### config.mk
export PLATFORM = ihp-sg13g2
export DESIGN_NAME = arb_requester
export DESIGN_NICKNAME = d
export VERILOG_FILES = /design/src/rtl/arb_req_pkg.sv /design/src/rtl/req_slot_fifo.sv /design/src/rtl/arb_requester.sv
export SDC_FILE = /design/constraint.sdc
export NUM_CORES = 1
export LEC_CHECK = 0
export BUFFER_PORTS_ARGS = -buffer_cell sg13g2_buf_2
export CORE_AREA = 35 35 448 451
export DETAILED_ROUTE_END_ITERATION = 10
export DIE_AREA = 0 0 483 486
export PLACE_DENSITY_LB_ADDON = 0.05
export SETUP_SLACK_MARGIN = 0.1
export SYNTH_ARGS = -nofsm -noshare
export SYNTH_HDL_FRONTEND = slang
export SYNTH_SLANG_ARGS = --single-unit
### constraint.sdc
create_clock -name clock -period 1.6 [get_ports clock]
set_input_delay 0.16 -clock clock [delete_from_list [all_inputs] [get_ports clock]]
set_output_delay 0.16 -clock clock [all_outputs]
set_load 0.01 [all_outputs]
### src/rtl/arb_req_pkg.sv
// Shared types and helpers for the round-robin requester front end.
// Latency: none (types and pure functions only).
// Backpressure: n/a.
// Contents: slot_cnt_t (per-client slot occupancy), onehot0(), onehot_to_idx().
// Vector helpers take up to MAX_VEC_W bits; callers zero-extend narrower vectors.
package arb_req_pkg;

   localparam int MAX_VEC_W = 32;
   localparam int MAX_IDX_W = 5;

   // Occupancy of a two-entry client slot, range 0..2.
   typedef logic [1:0] slot_cnt_t;

   localparam slot_cnt_t SLOT_DEPTH = 2'd2;

   // True when at most one bit is set.
   function automatic bit onehot0(input logic [MAX_VEC_W-1:0] vec);
      return (vec & (vec - MAX_VEC_W'(1))) == '0;
   endfunction

   // Index of the set bit of a one-hot vector (OR of indices, so 0 for a zero vector).
   function automatic logic [MAX_IDX_W-1:0] onehot_to_idx(input logic [MAX_VEC_W-1:0] vec);
      logic [MAX_IDX_W-1:0] idx;
      idx = '0;
      for (int i = 0; i < MAX_VEC_W; i++) begin
         if (vec[i]) idx |= MAX_IDX_W'(i);
      end
      return idx;
   endfunction

endpackage

### src/rtl/req_slot_fifo.sv
// Two-entry FIFO holding one client's pending payloads.
// Latency: push visible at head/count the cycle after the push edge.
// Backpressure: push ignored when full, pop ignored when empty.
// Ports: clock, reset (sync, active-high); push_i/push_data_i write side;
//        pop_i read side; count_o, head_o, full_o, empty_o status.
module req_slot_fifo
   import arb_req_pkg::*;
#(
   parameter int DATA_W = 32
) (
   input  logic              clock,
   input  logic              reset,
   input  logic              push_i,
   input  logic [DATA_W-1:0] push_data_i,
   input  logic              pop_i,
   output slot_cnt_t         count_o,
   output logic [DATA_W-1:0] head_o,
   output logic              full_o,
   output logic              empty_o
);

   logic [DATA_W-1:0] mem_q [2];
   logic              wr_ptr_q, wr_ptr_d;
   logic              rd_ptr_q, rd_ptr_d;
   slot_cnt_t         count_q, count_d;
   logic              do_push, do_pop;

   assign full_o  = (count_q == SLOT_DEPTH);
   assign empty_o = (count_q == '0);
   assign count_o = count_q;
   assign head_o  = mem_q[rd_ptr_q];

   // A full slot never accepts, even when it is being popped this cycle.
   assign do_push = push_i & ~full_o;
   assign do_pop  = pop_i & ~empty_o;

   always_comb begin
      wr_ptr_d = wr_ptr_q;
      rd_ptr_d = rd_ptr_q;
      count_d  = count_q;
      if (do_push) wr_ptr_d = ~wr_ptr_q;
      if (do_pop)  rd_ptr_d = ~rd_ptr_q;
      if (do_push && !do_pop)      count_d = count_q + 2'd1;
      else if (do_pop && !do_push) count_d = count_q - 2'd1;
   end

   always_ff @(posedge clock) begin
      if (reset) begin
         wr_ptr_q <= 1'b0;
         rd_ptr_q <= 1'b0;
         count_q  <= '0;
      end else begin
         wr_ptr_q <= wr_ptr_d;
         rd_ptr_q <= rd_ptr_d;
         count_q  <= count_d;
      end
   end

   // Payload storage needs no reset: count gates what is ever read out.
   always_ff @(posedge clock) begin
      if (do_push) mem_q[wr_ptr_q] <= push_data_i;
   end

endmodule

### src/rtl/arb_requester.sv
// Client-side front end of the round-robin request/grant protocol.
// Latency: 1 cycle from accepted grant to out_valid/out_data/out_client.
// Backpressure: output register holds while out_valid & ~out_ready; stall tells the arbiter to stop granting.
// Ports: clock, reset (sync, active-high); in_valid/in_ready/in_data per-client producers;
//        request/grant/stall to the arbiter; out_valid/out_ready/out_data/out_client downstream;
//        grant_err protocol-violation pulse; starve_err sticky per-client starvation flags.
// Optional: ARB_REQ_STARVE_CHECK_EN enables per-client wait counters behind starve_err.
module arb_requester
   import arb_req_pkg::*;
#(
   parameter  int CLIENTS  = 8,
   parameter  int DATA_W   = 32,
   parameter  int MAX_WAIT = 64,
   localparam int CLIENT_W = (CLIENTS > 1) ? $clog2(CLIENTS) : 1
) (
   input  logic                      clock,
   input  logic                      reset,
   input  logic [CLIENTS-1:0]        in_valid,
   output logic [CLIENTS-1:0]        in_ready,
   input  logic [CLIENTS*DATA_W-1:0] in_data,
   output logic [CLIENTS-1:0]        request,
   input  logic [CLIENTS-1:0]        grant,
   output logic                      stall,
   output logic                      out_valid,
   input  logic                      out_ready,
   output logic [DATA_W-1:0]         out_data,
   output logic [CLIENT_W-1:0]       out_client,
   output logic                      grant_err,
   output logic [CLIENTS-1:0]        starve_err
);

   slot_cnt_t         slot_cnt  [CLIENTS];
   logic [DATA_W-1:0] slot_head [CLIENTS];
   logic [CLIENTS-1:0] slot_full, slot_empty, slot_push, slot_pop;

   // Low for the first cycle after reset so in_ready comes only from registered state.
   logic rst_done_q;

   logic                grant_any, grant_bad, grant_ok;
   logic [CLIENT_W-1:0] grant_idx;

   logic                out_valid_q,  out_valid_d;
   logic [DATA_W-1:0]   out_data_q,   out_data_d;
   logic [CLIENT_W-1:0] out_client_q, out_client_d;
   logic                grant_err_q,  grant_err_d;

   for (genvar g = 0; g < CLIENTS; g++) begin : g_slot
      req_slot_fifo #(.DATA_W(DATA_W)) u_slot (
         .clock       (clock),
         .reset       (reset),
         .push_i      (slot_push[g]),
         .push_data_i (in_data[g*DATA_W +: DATA_W]),
         .pop_i       (slot_pop[g]),
         .count_o     (slot_cnt[g]),
         .head_o      (slot_head[g]),
         .full_o      (slot_full[g]),
         .empty_o     (slot_empty[g])
      );

      assign request[g]   = (slot_cnt[g] != '0);
      assign in_ready[g]  = rst_done_q & ~slot_full[g];
      assign slot_push[g] = in_valid[g] & in_ready[g];
      // request already implies non-empty; the empty term keeps the pop self-evidently safe.
      assign slot_pop[g]  = grant_ok & grant[g] & ~slot_empty[g];
   end

   always_ff @(posedge clock) begin
      if (reset) rst_done_q <= 1'b0;
      else       rst_done_q <= 1'b1;
   end

   assign stall = out_valid_q & ~out_ready;

   // A violating grant (multi-hot, to an idle client, or during stall) is dropped whole.
   assign grant_any = |grant;
   assign grant_bad = grant_any &
                      (~onehot0(MAX_VEC_W'(grant)) | (|(grant & ~request)) | stall);
   assign grant_ok  = grant_any & ~grant_bad;
   assign grant_idx = CLIENT_W'(onehot_to_idx(MAX_VEC_W'(grant)));

   // A dropped grant does not load the register, but a pending beat still drains normally.
   always_comb begin
      out_valid_d  = out_valid_q;
      out_data_d   = out_data_q;
      out_client_d = out_client_q;
      grant_err_d  = grant_bad;
      if (grant_ok) begin
         out_valid_d  = 1'b1;
         out_data_d   = slot_head[grant_idx];
         out_client_d = grant_idx;
      end else if (out_ready) begin
         out_valid_d  = 1'b0;
      end
   end

   always_ff @(posedge clock) begin
      if (reset) begin
         out_valid_q  <= 1'b0;
         out_data_q   <= '0;
         out_client_q <= '0;
         grant_err_q  <= 1'b0;
      end else begin
         out_valid_q  <= out_valid_d;
         out_data_q   <= out_data_d;
         out_client_q <= out_client_d;
         grant_err_q  <= grant_err_d;
      end
   end

   assign out_valid  = out_valid_q;
   assign out_data   = out_data_q;
   assign out_client = out_client_q;
   assign grant_err  = grant_err_q;

`ifdef ARB_REQ_STARVE_CHECK_EN
   localparam int WAIT_W = $clog2(MAX_WAIT + 1);

   logic [WAIT_W-1:0]  wait_q [CLIENTS];
   logic [WAIT_W-1:0]  wait_d [CLIENTS];
   logic [CLIENTS-1:0] starve_q, starve_d;

   // Counts consecutive cycles of an ungranted request; any grant bit on the
   // client (even one that is rejected) restarts the count.
   always_comb begin
      for (int i = 0; i < CLIENTS; i++) begin
         wait_d[i]   = wait_q[i];
         starve_d[i] = starve_q[i];
         if (grant[i] || !request[i]) wait_d[i] = '0;
         else if (wait_q[i] != WAIT_W'(MAX_WAIT)) wait_d[i] = wait_q[i] + WAIT_W'(1);
         if (wait_d[i] == WAIT_W'(MAX_WAIT)) starve_d[i] = 1'b1;
      end
   end

   always_ff @(posedge clock) begin
      if (reset) begin
         for (int i = 0; i < CLIENTS; i++) wait_q[i] <= '0;
         starve_q <= '0;
      end else begin
         for (int i = 0; i < CLIENTS; i++) wait_q[i] <= wait_d[i];
         starve_q <= starve_d;
      end
   end

   assign starve_err = starve_q;
`else
   assign starve_err = '0;
`endif

endmodule

Yosys cells after proc, flatten, opt, wreduce, memory -nomap -nowiden
Memory sizes are Yosys's and may differ from the RTL's. A register that Yosys moved wholly into a read port is not among the register bits.
Cells that the tools add are included.
{ "totals": {"rom_bits": 0, "latchBits": 0, "n_memories": 8, "out_inout_bits": 62, "register_bits": 70, "ram_bits": 512, "word_cells": 276, "in_bits": 275} }
{ "mem_list": {"columns": ["name", "depth", "word_bits", "read_ports", "rd_ports_with_merged_regs", "write_ports", "line", "source"], "rows": [
  ["g_slot[0].u_slot.mem_q", 2, 32, 1, 1, 1, "req_slot_fifo.sv:22", "logic [DATA_W-1:0] mem_q [2];"],
  ["g_slot[1].u_slot.mem_q", 2, 32, 1, 1, 1, "req_slot_fifo.sv:22", null],
  ["g_slot[2].u_slot.mem_q", 2, 32, 1, 1, 1, "req_slot_fifo.sv:22", null],
  ["g_slot[3].u_slot.mem_q", 2, 32, 1, 1, 1, "req_slot_fifo.sv:22", null],
  ["g_slot[4].u_slot.mem_q", 2, 32, 1, 1, 1, "req_slot_fifo.sv:22", null],
  ["g_slot[5].u_slot.mem_q", 2, 32, 1, 1, 1, "req_slot_fifo.sv:22", null],
  ["+2 memories", null, null, null, null, null, null, null]
]} }
{ "op_classes": {"mux": 61, "div_mod_pow": 0, "multipliers": 0, "n_bitwise": 92, "add_sub_neg": 17, "shift": 0, "n_eq_ne": 8, "order_cmp": 1, "n_reduce_logical": 60} }
{ "op_table": {"columns": ["op", "n"], "rows": [
  ["$bmux 32 s3", 1],
  ["$mux 32", 2],
  ["$and 1x1->1", 51],
  ["$mux 1", 36],
  ["$mux 2", 18],
  ["$not 1->1", 35],
  ["$reduce_bool 2->1", 17],
  ["$and 8x32->32", 1],
  ["$logic_not 32->1", 1],
  ["$add 2x1->2 const B", 8],
  ["$eq 2x2->1 const B", 8],
  ["$logic_and 1x1->1", 16],
  ["$logic_not 1->1", 16],
  ["$logic_not 2->1", 8],
  ["$reduce_or 8->1", 2],
  ["$sub 2x1->2 const B", 8],
  ["$mux 3", 4],
  ["$sub 8x1->9 const B", 1],
  ["$and 8x8->8", 1],
  ["$not 8->8", 1],
  ["$ge 4x4->1 const B", 1],
  ["$not 3->4", 1],
  ["$or 1x1->1", 2]
]} }

Longest topological paths before layout
Gate-level depths: netlist (run 1).
{ "logic_depth": {"depth_word": 15, "ltp_mapped": 11} }

Hierarchy
From an unflattened synthesis (run 1), not the netlist that was laid out.
{ "unflattened": {"hier_cells": 2313, "hier_area_um2": 52676.3} }
{ "by_module_without_submodules": {"columns": ["module", "cells_per_inst", "area_per_inst_um2", "instances", "seq_area_each_um2"], "rows": [
  ["req_slot_fifo", 201, 5515.8, 8, 3380.2],
  ["arb_requester", 705, 8550.1, 1, 1861.6]
]} }

Least setup slack after synthesis (run 1)
OpenSTA, ideal clock, no wires.
{ "synth_timing": {"path_kind": "input -> register", "startpoint": "input grant[2]", "endpoint": "register g_slot[4].u_slot.count_q[1]", "path_buffers": 4, "slack_ns": 0.203, "path_stages": 10, "arrival_ns": 1.279, "cell_sequence": "buf_16 > or4_1 > buf_4 > nor3_2 > or3_1 > buf_8 > and4_1 > buf_2 > mux2_1 > mux2_1"} }
{ "synth_via": {"elab_chain_len": 15} }
{ "synth_rtl": {"columns": ["element", "line", "source"], "rows": [
  ["start: declaration", "arb_requester.sv:22", "input logic [CLIENTS-1:0] grant,"],
  ["$sub 8x1->9", "arb_req_pkg.sv:18", "return (vec & (vec - MAX_VEC_W'(1))) == '0;"],
  ["$and 8x32->32", "arb_req_pkg.sv:18", null],
  ["$logic_not 32->1", "arb_req_pkg.sv:18", null],
  ["$not 1->1", "arb_requester.sv:77", "(~onehot0(MAX_VEC_W'(grant)) | (|(grant & ~request)) | stall);"],
  ["$or 1x1->1 (2 in a row)", "arb_requester.sv:77", null],
  ["$and 1x1->1", "arb_requester.sv:76", "assign grant_bad = grant_any &"],
  ["$not 1->1", "arb_requester.sv:78", "assign grant_ok = grant_any & ~grant_bad;"],
  ["$and 1x1->1 *", "arb_requester.sv:78", null],
  ["$and 1x1->1 * (2 in a row)", "arb_requester.sv:64", "assign slot_pop[g] = grant_ok & grant[g] & ~slot_empty[g];"],
  ["$and 1x1->1 *", "req_slot_fifo.sv:35", "assign do_pop = pop_i & ~empty_o;"],
  ["$logic_not 1->1", "req_slot_fifo.sv:43", "if (do_push && !do_pop) count_d = count_q + 2'd1;"],
  ["$logic_and 1x1->1", "req_slot_fifo.sv:43", null],
  ["$mux 2 / $reduce_bool 2->1 (equally long branches)", null, null],
  ["end signal: assignment", "req_slot_fifo.sv:55", "count_q <= count_d;"],
  ["end: declaration", "req_slot_fifo.sv:25", "slot_cnt_t count_q, count_d;"]
]} }
Every way passes the cells marked *; elsewhere a longest branch is shown, timed or not.
A chain may end at the register's enable or synchronous reset.

Worst setup path after layout (run 1)
{ "layout_timing": {"startpoint": "register out_valid_q, in the netlist out_valid", "endpoint": "register g_slot[1].u_slot.count_q[1]"} }
{ "layout_via": {"elab_chain_len": 11} }
{ "layout_rtl": {"columns": ["element", "line", "source"], "rows": [
  ["start: declaration", "arb_requester.sv:42", "logic out_valid_q, out_valid_d;"],
  ["start signal: assignment", "arb_requester.sv:103", "out_valid_q <= out_valid_d;"],
  ["$and 1x1->1 *", "arb_requester.sv:72", "assign stall = out_valid_q & ~out_ready;"],
  ["$or 1x1->1 *", "arb_requester.sv:77", null],
  ["$and 1x1->1 *", "arb_requester.sv:76", null],
  ["$not 1->1 *", "arb_requester.sv:78", null],
  ["$and 1x1->1 *", "arb_requester.sv:78", null],
  ["$and 1x1->1 * (2 in a row)", "arb_requester.sv:64", null],
  ["$and 1x1->1 *", "req_slot_fifo.sv:35", null],
  ["$logic_not 1->1", "req_slot_fifo.sv:43", null],
  ["$logic_and 1x1->1", "req_slot_fifo.sv:43", null],
  ["$mux 2 / $reduce_bool 2->1 (equally long branches)", null, null],
  ["end signal: assignment", "req_slot_fifo.sv:55", null],
  ["end: declaration", "req_slot_fifo.sv:25", null]
]} }
Marked as above.

==> impl_results.md, run 1 <==
* Final nets at ~3,800
* Seq cells post-synth at a little under 600
* Clk pin slew, worst setup/hold paths at roughly 30 ps
* Crit share post-route at between 90 and 100%
* Cts bufs inserted at 91
* Yosys cell types at 37
* Drt total wl at 133.3 mm
* Max-cap violations at 0
* Startpoint types: flop
* Worst Reg2Reg Path Length in Cells at 8
* Final setup margin at 116.2 ps
* Logic gate share of total power at a little under an eighth
* FMAX at roughly 670 MHz
* Crit path required time at 1830 ps
* Sequential element share of the synthesized area at between 50 and 60%
* Max Slew Vio Count at 0
* H-tree depth at 4
* Share of post-route cells with drive strength above 1 at between 10% and 20%
* PwrDens at 648.6 mW/mm^2
* Site row count at between 100 and 150
* Highest metal used: Metal5
* Vias in the first global route at roughly 21,000
* Syn Inst Count at about 2,100
* Sequential share of power at 57.3%
* Setup Skew at 13.39 ps
* Metal4 wire len at 859 um
* RSZ-0062 raised after global routing: true
* Worst Setup End Kind: flop
* CTS Buffer Depth at 3
* Initial DRC Count at between 600 and 700
* Starting density of the core at approximately 30%
* N_diodes at 0
* Number of tapcells at 0
* Final setup violation count at 0
* Worst Path Arrival at between 1500 and 2000 ps
* Hpwl dp at roughly 110 mm
* RePlAce Congestion at roughly 0.52
* Port Buffers at roughly 330
* Final min period at roughly 1500 ps
* Chip height at just under 500 um
* First drt pass iteration count at 4
* DRC viols at 0
* Internal at 36.09 mW
* GRT Residual Overflow at 0
* CTS tree: built
* Routed wl Metal3 at 64.81 mm
* Clk sinks at a little under 600
* Hold crit path type: in -> reg
* Layout area overhead at 33.03%
* Slew headroom at 87.52%
* Finished Layout Cells at 3,489
* Synth Cell Area at just over 0.05 sq mm
* CP startpoint: out_valid
* Worst R2R Setup Slack at approximately 120 ps
* DIE AREA at 0.2347 sq mm
* Antenna-violating nets left at 0
* Clock Power Share at a little under a third
* First-pass GRT wire length at between 150 and 200 mm
* Largest net degree at the start of global routing at 17
* LEAKAGE at approximately 6900 nW
* Outcome: finished with violations
* Switching pwr at 7.775 mW
* Switching share of power at between 10% and 20%
* Synthesized area per cell at ~24 sq um
* Reg2reg start: out_valid
* WL Metal2 at approximately 68 mm
* Crit path kind: reg -> reg
* Worst setup path end: g_slot[1].u_slot.count_o[1]
* Die W at between 400 and 500 um
* Post-DR wirelength/cell at 38.20 um
* Fin. Hold Viols at 0
* Slew @ Worst Pin at about 310 ps
* Routed via count at about 18,000
* Initial antenna violation count at 1
* VDD IR max at 13,940 uV
* Violated checks: max-fanout violations
* Max-fanout violation count at 1
* YS warnings at 1
* Io pins at around 340
* Core Area at about 0.17 sq mm
* Dpl cells at between 3,000 and 4,000
* Clock Latency Late Sink at about 340 ps
* CP max FO at 2
* Reg2reg end: g_slot[1].u_slot.count_o[1]
* Gr usage total at between 7 and 8%
* Root buffer cell: buf_16
* Dpl ws at around 4 ps
* DR vias/cell at between 5 and 6
==> state kept, by name (all words and copies together) (netlist names), named ones only <==
name	flops
g_slot.u_slot.count_o	16
g_slot.u_slot.mem_q	512
g_slot.u_slot.rd_ptr_q	8
g_slot.u_slot.wr_ptr_q	8
grant_err	1
out_client	3
out_data	32
out_valid	1
rst_done_q	1
==> layout by cell type (no fill, tap or decap), types with 4 or more instances in the layout <==
cell type | Yosys | final
xor2_1 | 5 | 5
nand2b_1 | 25 | 25
dlygate4sd3_1 | 0 | 247
nand3_1 | 19 | 19
nor2_1 | 75 | 70
buf_2 | 68 | 407
nand4_1 | 4 | 4
tielo | 1 | 8
or2_1 | 12 | 10
buf_8 | 11 | 32
buf_16 | 2 | 98
mux4_1 | 64 | 64
xnor2_1 | 20 | 20
inv_1 | 11 | 11
nor2_2 | 3 | 8
a21oi_1 | 187 | 186
nand2_1 | 82 | 82
o21ai_1 | 19 | 19
tiehi | 1 | 590
mux2_1 | 652 | 652
dfrbpq_2 | 0 | 10
buf_4 | 31 | 31
nor2b_1 | 121 | 121
dfrbpq_1 | 590 | 580
and2_1 | 15 | 15
nor4_2 | 5 | 5
buf_1 | 78 | 141
nor3_2 | 4 | 4
==> synthesized netlist by cell type, drive strengths merged <==
library cell	instances	area (sq um)
inv	11	59.88
tiehi	1	7.258
nand2	82	595.1
nand3	19	172.4
nand3b	2	25.40
a221oi	1	14.52
and3	2	25.40
nor3	7	92.53
nand4	4	43.55
buf	190	1983
a21oi	187	1696
nor2b	121	1098
mux4	64	2439
or4	1	14.52
nor4	6	119.8
xor2	5	72.58
mux2	652	11830
tielo	1	7.258
and4	4	58.06
or3	1	12.70
xnor2	20	290.3
and2	15	136.1
o21ai	19	172.4
dfrbpq	590	28900
or2	12	108.9
a22oi	3	32.55
a21o	3	39.92
nor2	78	577.0
nand2b	25	226.8
==> layout make-up <==
cell class / instances / area (sq um)
Multi-Input combinational cell: 1333 / 19920
Timing Repair Buffer: 859 / 9999
Clock inverter: 1 / 7.258
Clock buffer: 97 / 4400
Sequential cell: 590 / 28920
Fill cell: 10170 / 102400
Inverter: 11 / 59.88
Tie cell: 598 / 4340
==> kinds of logic after synthesis <==
kind of cell | count (synthesis) | share of synthesized area, %
multiplexers | 716 | 28.06
XOR/XNOR | 25 | 0.7136
AO/OA/AOI/OAI | 213 | 3.846
other | 2 | 0.02854
AND/OR/NAND/NOR | 379 | 6.501
flip-flops | 590 | 56.84
buffers and inverters | 201 | 4.017
==> timing repair <==
action,4_1_cts,5_1_grt
endpoints found under the hold margin,490,0
resized for setup,5,23
pin swaps,4,13
endpoints found under the setup margin,43,153
setup buffers,3,9
hold buffers,247,0
==> worst min path at each step <==
| stage | start | end | slack, ps | cells past startpoint |
|---|---|---|---|---|
| CTS | in_data[77] | g_slot[2].u_slot.mem_q[1][13] | 2 | 2 |
| finish | in_data[222] | g_slot[6].u_slot.mem_q[1][30] | 50 | 2 |
| global placement | out_data[14] | out_data[14] | 290 | 2 |
| global route | in_data[77] | g_slot[2].u_slot.mem_q[0][13] | 8 | 2 |
| floorplan | reset | rst_done_q | 240 | 1 |
| detailed placement | out_data[26] | out_data[26] | 290 | 2 |
==> power by group through the flow <==
| stage | Clock (mW) | Combinational [mW] | Sequential [mW] |
|---|---|---|---|
| floorplan | 0 | 3.45 | 24.9 |
| global placement | 0 | 4.88 | 25.2 |
| detailed placement | 0 | 4.86 | 25.3 |
| CTS | 13.8 | 5.30 | 25.2 |
| global route | 14.3 | 5.76 | 25.4 |
| finish | 13.5 | 5.19 | 25.2 |
==> stage by stage <==
stage	area (sq um)	hold slack (ps)	setup TNS [ps]	power (mW)	util, %
2_1_floorplan	55180	236.0	0	28.35	-
3_3_place_gp	59040	289.0	-238.9	30.10	34.72
3_5_place_dp	59040	292.0	0	30.19	34.72
4_1_cts	67520	1.597	0	44.23	39.70
5_1_grt	67650	7.601	0	45.47	39.77
6_report	67650	54.32	0	43.88	39.77
==> critical path, stage by stage (launching register included) <==
cell	delay (ps)
dfrbpq_1	190
nor2b_1	90
a221oi_1	120
nand4_1	150
buf_2	120
nor4_2	230
buf_4	170
mux2_1	160
mux2_1	140
==> per-layer routing <==
layer | GRT usage, % | vias up
Metal1 | - | 10170
Metal2 | 16.16 | 8186
Metal3 | 12.89 | 108
Metal4 | 0.05076 | 4
Metal5 | 0 | -
Note: power is estimated with default switching activity, not from simulation.
==> run 2: changes to the inputs <==
Clock period 1.6 ns to 1.2 ns, I/O delays scaled along.
==> run 2 against run 1 <==
Compared with the run above:
- worst setup slack got worse by 330 ps
- first-iteration DRC count decreased by 3.2%
- register-to-register slack got worse by 330 ps
- the flow finishes with violations (max-fanout violations, negative setup slack)
==> impl_results.md, run 2 (synthesis gave the netlist of run 1 again) <==
* Reg2reg start: g_slot[2].u_slot.count_o[1]
* Worst Path Arrival at 1640 ps (-70 ps)
* Layout area overhead at 47.19%
* FMAX at 707.7 MHz (+5.0%)
* Initial antenna violation count at 1 (unchanged)
* Max-cap violations at 0 (unchanged)
* Violated checks: max-fanout violations, negative setup slack
* Crit path required time at 1430 ps (-400 ps)
* Reg2reg end: g_slot[1].u_slot.count_o[1]
* Switching pwr at 10.54 mW (+36%)
* Startpoint types: flop
* Clock Latency Late Sink at 350 ps (about the same)
* Max Slew Vio Count at 0 (unchanged)
* DR vias/cell at 5.189 (-1.9%)
* Most frequent cells in the layout: 652 x mux2_1, 590 x tiehi, 585 x dfrbpq_1, 378 x buf_2, 257 x dlygate4sd3_1
* LEAKAGE at 6659 nW (-3.7%)
* First-pass GRT wire length at 189.5 mm (+2.8%)
* Commonest non-fill, non-tap cell in the layout: mux2_1
* CP max FO at 2 (unchanged)
* Worst R2R Setup Slack at -210 ps (-330 ps)
* Hold Path End: out_valid
* Sequential share of power at 56.5% (-0.8 points)
* Final setup violation count at 70 (+70)
* Max reg flops at 512 (unchanged)
* PwrDens at 792.6 mW/mm^2 (+22%)
* Max-fanout violation count at 1 (unchanged)
* Port Buffers at 328 (unchanged)
* GRT Residual Overflow at 0 (unchanged)
* Finished Layout Cells at 3,690 (+5.8%)
* Clk sinks at 590 (unchanged)
* CTS tree: built
* Drt total wl at 136.5 mm (+2.4%)
* Io pins at 337 (unchanged)
* Chip height at 486 um (unchanged)
* Logic gate share of total power at 13.1% (+1.3 points)
* Crit path kind: reg -> reg
* Clk pin slew, worst setup/hold paths at 30 ps (about the same)
* Core Area at 0.1701 sq mm (unchanged)
* Starting density of the core at 29.90% (unchanged)
* RePlAce Congestion at 0.5158 (-0.37%)
* Switching share of power at 17.77% (+0.055 points)
* Gr usage total at 7.358% (+0.15 points)
* Slew headroom at 87.89% (+0.38 points)
* DRC viols at 0 (unchanged)
* Share of post-route cells with drive strength above 1 at 23.06% (+5.8 points)
* Final setup margin at -213.0 ps (-329.2 ps)
* First drt pass iteration count at 4 (unchanged)
* Hpwl dp at 111.6 mm (+1.8%)
* DIE AREA at 0.2347 sq mm (unchanged)
* Slew @ Worst Pin at 303.5 ps (-9.485 ps)
* Die W at 483 um (unchanged)
* Biggest register: g_slot.u_slot.mem_q
* H-tree depth at 4 (unchanged)
* Setup TNS at -9206 ps (-9206 ps)
* Fin. Hold Viols at 0 (unchanged)
* Crit share post-route at 117.8% (+25 points)
* Hold crit path type: in -> reg
* VDD IR max at 15,780 uV (+13%)
* Worst Reg2Reg Path Length in Cells at 9 (+1)
* Dpl cells at 3,242 (+3.5%)
* Internal at 48.77 mW (+35%)
* Hold depth at 5 (+3)
* N_diodes at 0 (unchanged)
* Root buffer cell: buf_16
* Antenna-violating nets left at 0 (unchanged)
* Post-DR wirelength/cell at 36.99 um (-3.2%)
* Vias in the first global route at 21,930 (+4.2%)
* Site row count at 109 (unchanged)
* Worst Setup End Kind: flop
* Outcome: finished with violations
* Cts bufs inserted at 91 (unchanged)
* Number of tapcells at 0 (unchanged)
* Final nets at 3,960 (+5.3%)
* Routed via count at 19,150 (+3.7%)
* Largest net degree at the start of global routing at 17 (unchanged)
* Setup Skew at 14.93 ps (+1.539 ps)
* RSZ-0062 raised after global routing: true
* CTS Buffer Depth at 3 (unchanged)
* Clock Power Share at 30.4% (-0.4 points)
* Worst hold start: out_ready
* Final min period at 1413 ps (-70.75 ps)
* Initial DRC Count at 608 (-3.2%)
[run 2: cell count changes in the layout (fill, tap and decap cells not counted), moves of 9 or more]
cell / previous run / this run
a21oi_1: 186 / 160
dlygate4sd3_1: 247 / 257
and2_2: 0 / 9
buf_1: 141 / 166
a21oi_2: 1 / 27
and2_1: 15 / 6
buf_2: 407 / 378
nand2_2: 0 / 48
buf_8: 32 / 138
buf_16: 98 / 195
nand2_1: 82 / 34
[run 2: metrics by stage]
stage / worst slack [ps] / utilization (%) / power (mW) / hold slack (ps) / area (sq um)
2_1_floorplan: -156.9 / - / 37.86 / 196.0 / 55430
3_3_place_gp: -420.0 / 36.22 / 40.40 / 291.5 / 61600
3_5_place_dp: -401.3 / 36.22 / 40.54 / 292.4 / 61600
4_1_cts: -237.1 / 43.05 / 59.66 / 8.962 / 73210
5_1_grt: -306.7 / 44.01 / 61.51 / 11.28 / 74850
6_report: -213.0 / 44.01 / 59.33 / 77.89 / 74850
[run 2: routing by layer]
| layer | vias up | routed length (um) | global-route usage [%] | share of wire (%) |
|---|---|---|---|---|
| Metal1 | 10590 | - | - | - |
| Metal2 | 8481 | 69830 | 16.50 | 51 |
| Metal3 | 75 | 66130 | 13.19 | 48 |
| Metal4 | 2 | 538 | 0 | 0.39 |
| Metal5 | - | 14 | 0 | 0.010 |
[run 2: cell type report]
type | instances | area (sq um)
flip-flops and latches | 590 | 28910
fillers | 9678 | 95230
inverters | 11 | 61.69
tie cells | 598 | 4340
repair buffers | 1060 | 16860
clock inverters | 1 | 7.258
multi-input cells | 1333 | 20270
clock buffers | 97 | 4400
[run 2: critical path, cell delays in order (launching register included)]
cell      delay (ps)
dfrbpq_1         180
nor2_1            60
o21ai_1          110
buf_1             90
nand4_1          120
buf_4            120
nor4_2           180
buf_2            140
mux2_1           160
mux2_1           130
[run 2: worst max path at each step]
| stage | startpoint | slack [ps] | to |
|---|---|---|---|
| global placement | grant[7] | -420 | out_data[4] |
| CTS | g_slot[5].u_slot.count_o[1] | -240 | g_slot[1].u_slot.count_o[1] |
| floorplan | grant[2] | -160 | g_slot[4].u_slot.count_o[1] |
| detailed placement | grant[7] | -400 | out_data[23] |
| finish | g_slot[2].u_slot.count_o[1] | -210 | g_slot[1].u_slot.count_o[1] |
| global route | g_slot[5].u_slot.count_o[1] | -310 | g_slot[1].u_slot.count_o[1] |
[run 2: timing repair]
item                       4_1_cts  5_1_grt
hold endpoints to repair       513        0
hold buffers                   257        0
setup buffers                   56       37
gates resized for setup        270      119
setup endpoints to repair      578      569
pin swaps                       56       40
[run 2: power groups by stage]
| stage | clock (mW) | sequential, mW | combinational (mW) |
|---|---|---|---|
| 6_report | 18.0 | 33.5 | 7.77 |
| 5_1_grt | 19.1 | 33.9 | 8.58 |
| 4_1_cts | 18.3 | 33.6 | 7.77 |
| 3_5_place_dp | 0 | 33.8 | 6.77 |
| 3_3_place_gp | 0 | 33.6 | 6.79 |
| 2_1_floorplan | 0 | 33.2 | 4.65 |
==> run 3: changes to the inputs <==
Settings changed: ABC_AREA set to 1, CORE_AREA 35 35 448 451 to 35 35 455 458, DIE_AREA 0 0 483 486 to 0 0 490 493.
==> run 3 against run 2 <==
Compared with the run above:
- the run still ends with max-fanout violations, negative setup slack unresolved
- maximum frequency increased by 3.5%
- clock skew decreased by 2.2 ps
- sequential share of layout area decreased by 3.8 points
- global-route usage increased by 1.1 points
- critical path type unchanged
==> impl_results.md, run 3 <==
* Outcome: finished with violations
* Violated checks: max-fanout violations, negative setup slack
* Max Slew Vio Count at 0 (unchanged)
* CP max FO at 8 (+6)
* Area of the multi-input gates at 0.02088 sq mm (+3.0%)
* Seq cells post-synth at 590 (unchanged)
* Chip height at 493 um (+1.4%)
* Post-layout util at 47.22% (+3.2 points)
* PwrDens at 748.3 mW/mm^2 (-5.6%)
* Crit share post-route at 113.8% (-4.0 points)
* Crit-path leading delay family: compound AO/OA/AOI/OAI gates
* Worst path cell trace: buf_8, buf_8, buf_8, buf_8, o21ai_1, a21oi_1, o21ai_1, a21oi_2, nor3_2, nor2_1
* Share of post-route cells with drive strength above 1 at 27.59% (+4.5 points)
* First drt pass iteration count at 4 (unchanged)
* Slew headroom at 85.76% (-2.1 points)
* Clock Latency Late Sink at 350 ps (about the same)
* Biggest register: g_slot.u_slot.mem_q
* Synthesized area per cell at 15.59 sq um (-35%)
* Slowest stage delay, CP at 240 ps (+60 ps)
* Largest net degree at the start of global routing at 17 (unchanged)
* Layout area overhead at 58.47%
* CTS tree: built
* Most frequent cell after synthesis: nand2_1
* Most frequent cells in the layout: 590 x tiehi, 584 x dfrbpq_1, 505 x buf_2, 495 x nand2_1, 428 x o21ai_1
* Hpwl dp at 133.5 mm (+20%)
* Worst Path Arrival at 1590 ps (-50 ps)
* Top post-synthesis cells by count: 606 x nand2_1, 590 x dfrbpq_1, 428 x o21ai_1
* Slew @ Worst Pin at 357.2 ps (+53.62 ps)
* DR vias/cell at 5.095 (-1.8%)
* Max-fanout violation count at 1 (unchanged)
* Max reg flops at 512 (unchanged)
* YS warnings at 1 (unchanged)
* Hold crit path type: in -> reg
* Slowest CP cell: o21ai_1
* Finished Layout Cells at 5,216 (+41%)
* Top cells by area, synth: dfrbpq_1 55%, nand2_1 8.4%, o21ai_1 7.4%
* Fin. Hold Viols at 0 (unchanged)
* CTS Buffer Depth at 3 (unchanged)
* Starting density of the core at 29.80% (-0.10 points)
* Crit path required time at 1420 ps (about the same)
* Drt total wl at 163.5 mm (+20%)
* Gr usage total at 8.487% (+1.1 points)
* Crit path kind: reg -> reg
* Root buffer cell: buf_16
* Port Buffers at 328 (unchanged)
* DRC viols at 0 (unchanged)
* Yosys cell types at 31 (-16%)
* Syn Inst Count at 3,365 (+58%)
* Antenna-violating nets left at 0 (unchanged)
* Most Frequent Cell on Critical Path: buf_8
* GRT Residual Overflow at 0 (unchanged)
* First-pass GRT wire length at 226.0 mm (+19%)
* Worst Setup End Kind: flop
* Final nets at 5,486 (+39%)
* RePlAce Congestion at 0.5363 (+4.0%)
* LEAKAGE at 6532 nW (-1.9%)
* Vias in the first global route at 28,010 (+28%)
* Synth Cell Area at 0.05245 sq mm (+3.1%)
* Max-cap violations at 0 (unchanged)
* Area leader, netlist: dfrbpq_1
* RSZ-0062 raised after global routing: true
* VDD IR max at 22,740 uV (+44%)
* Setup Skew at 12.76 ps (-2.174 ps)
* Number of tapcells at 0 (unchanged)
* Top cell type's share of synthesized area at 55.11% (-1.7 points)
* Final setup margin at -165.1 ps (+47.87 ps)
* Final Hold Slack at 122.6 ps (+44.68 ps)
* Initial antenna violation count at 0 (-1)
* Dpl cells at 4,750 (+47%)
* Commonest non-fill, non-tap cell in the layout: tiehi
* Post-synth top flop: dfrbpq_1
* Io pins at 337 (unchanged)
* Worst R2R Setup Slack at -170 ps (+50 ps)
* Startpoint types: flop
* FMAX at 732.5 MHz (+3.5%)
* Die W at 490 um (+1.4%)
* Final min period at 1365 ps (-47.87 ps)
* Cts bufs inserted at 91 (unchanged)
* N_diodes at 0 (unchanged)
* DIE AREA at 0.2416 sq mm (+2.9%)
* WP buf/inv at 4 (+1)
* Routed via count at 26,580 (+39%)
* Core Area at 0.1760 sq mm (+3.5%)
* Sequential element share of the synthesized area at 55.11% (-1.7 points)
* Final setup violation count at 390 (+460%)
* Site row count at 111 (+1.8%)
* H-tree depth at 4 (unchanged)
* Clk sinks at 590 (unchanged)
* Initial DRC Count at 1,011 (+66%)
* Storage cell area at 0.02891 sq mm (about the same)
* Dpl ws at -593.9 ps (-192.6 ps)
* Post-DR wirelength/cell at 31.35 um (-15%)
* Clk pin slew, worst setup/hold paths at 30 ps (about the same)
* FILL cells at 10,410 (+7.6%)
-- run 3: changes by cell type after synthesis, sizes merged, moves of 153 or more --
cell / change
a21oi: +207
nand2: +531
inv: +306
nor2: +264
mux2: -569
o21ai: +409
nand3: +153
-- run 3: area by class of cell --
class                           count  area share (%)
Clock buffer                       97           5.294
Tie cell                          598           5.222
Clock inverter                      1        0.008732
Timing Repair Buffer             1410           27.37
Multi-Input combinational cell   2203           25.12
Inverter                          317           2.196
Sequential cell                   590           34.79
-- run 3: what timing repair did --
item | 4_1_cts | 5_1_grt
endpoints found under the setup margin | 589 | 594
endpoints found under the hold margin | 514 | 0
pin swaps | 63 | 56
resized for setup | 518 | 301
hold buffers | 258 | 0
setup buffers | 65 | 45
gates cloned | 0 | 0
-- run 3: kinds of logic (layout without fill, tap and decap cells) --
logic type      after synthesis  count (layout)  synth area share, %
other cells                   2             598              0.02768
flops                       590             590                55.11
xor+xnor                      2               2              0.05535
compound gates              824             824                14.26
buf+inv                     570            1825                8.126
mux                          83              83                2.871
simple gates               1294            1294                19.55
-- run 3: worst paths after layout --
check | from | endpoint | cells after the start
max | flop | out_data[6] | 10
min | in_valid[5] | g_slot[5].u_slot.wr_ptr_q | 6
max reg2reg | flop | out_data[6] | 10
min reg2reg | g_slot[6].u_slot.mem_q[0][20] | g_slot[6].u_slot.mem_q[0][20] | 2
-- run 3: per-stage QoR --
| stage | power [mW] | cell area [sq um] | setup TNS (ps) |
|---|---|---|---|
| 6_report | 62.20 | 83110 | -21190 |
| 5_1_grt | 64.57 | 83110 | -75290 |
| 4_1_cts | 61.83 | 80170 | -12690 |
| 3_5_place_dp | 42.06 | 66570 | -66670 |
| 3_3_place_gp | 42.02 | 66530 | -70870 |
| 2_1_floorplan | 38.24 | 56920 | 0 |
-- run 3: routing by layer --
layer | up-vias | global-route usage, % | wire (um)
Metal1 | 14520 | - | -
Metal3 | 228 | 13.84 | 72100
Metal4 | 0 | 0.1002 | 2127
Metal2 | 11830 | 20.65 | 89280
Metal5 | - | 0 | 0
-- run 3: worst min-delay path, stage by stage --
cell	delay, ps
buf_2	60
nand2_2	50
inv_2	40
buf_1	70
nor2_1	60
nor3_1	40
-- run 3: report_power, final --
| part | switching, mW | internal [mW] | total, mW |
|---|---|---|---|
| logic | 4.53 | 5.10 | 9.62 |
| registers | 1.66 | 32.8 | 34.4 |
| clock network | 6.39 | 11.7 | 18.1 |
| total | 12.6 | 49.6 | 62.2 |
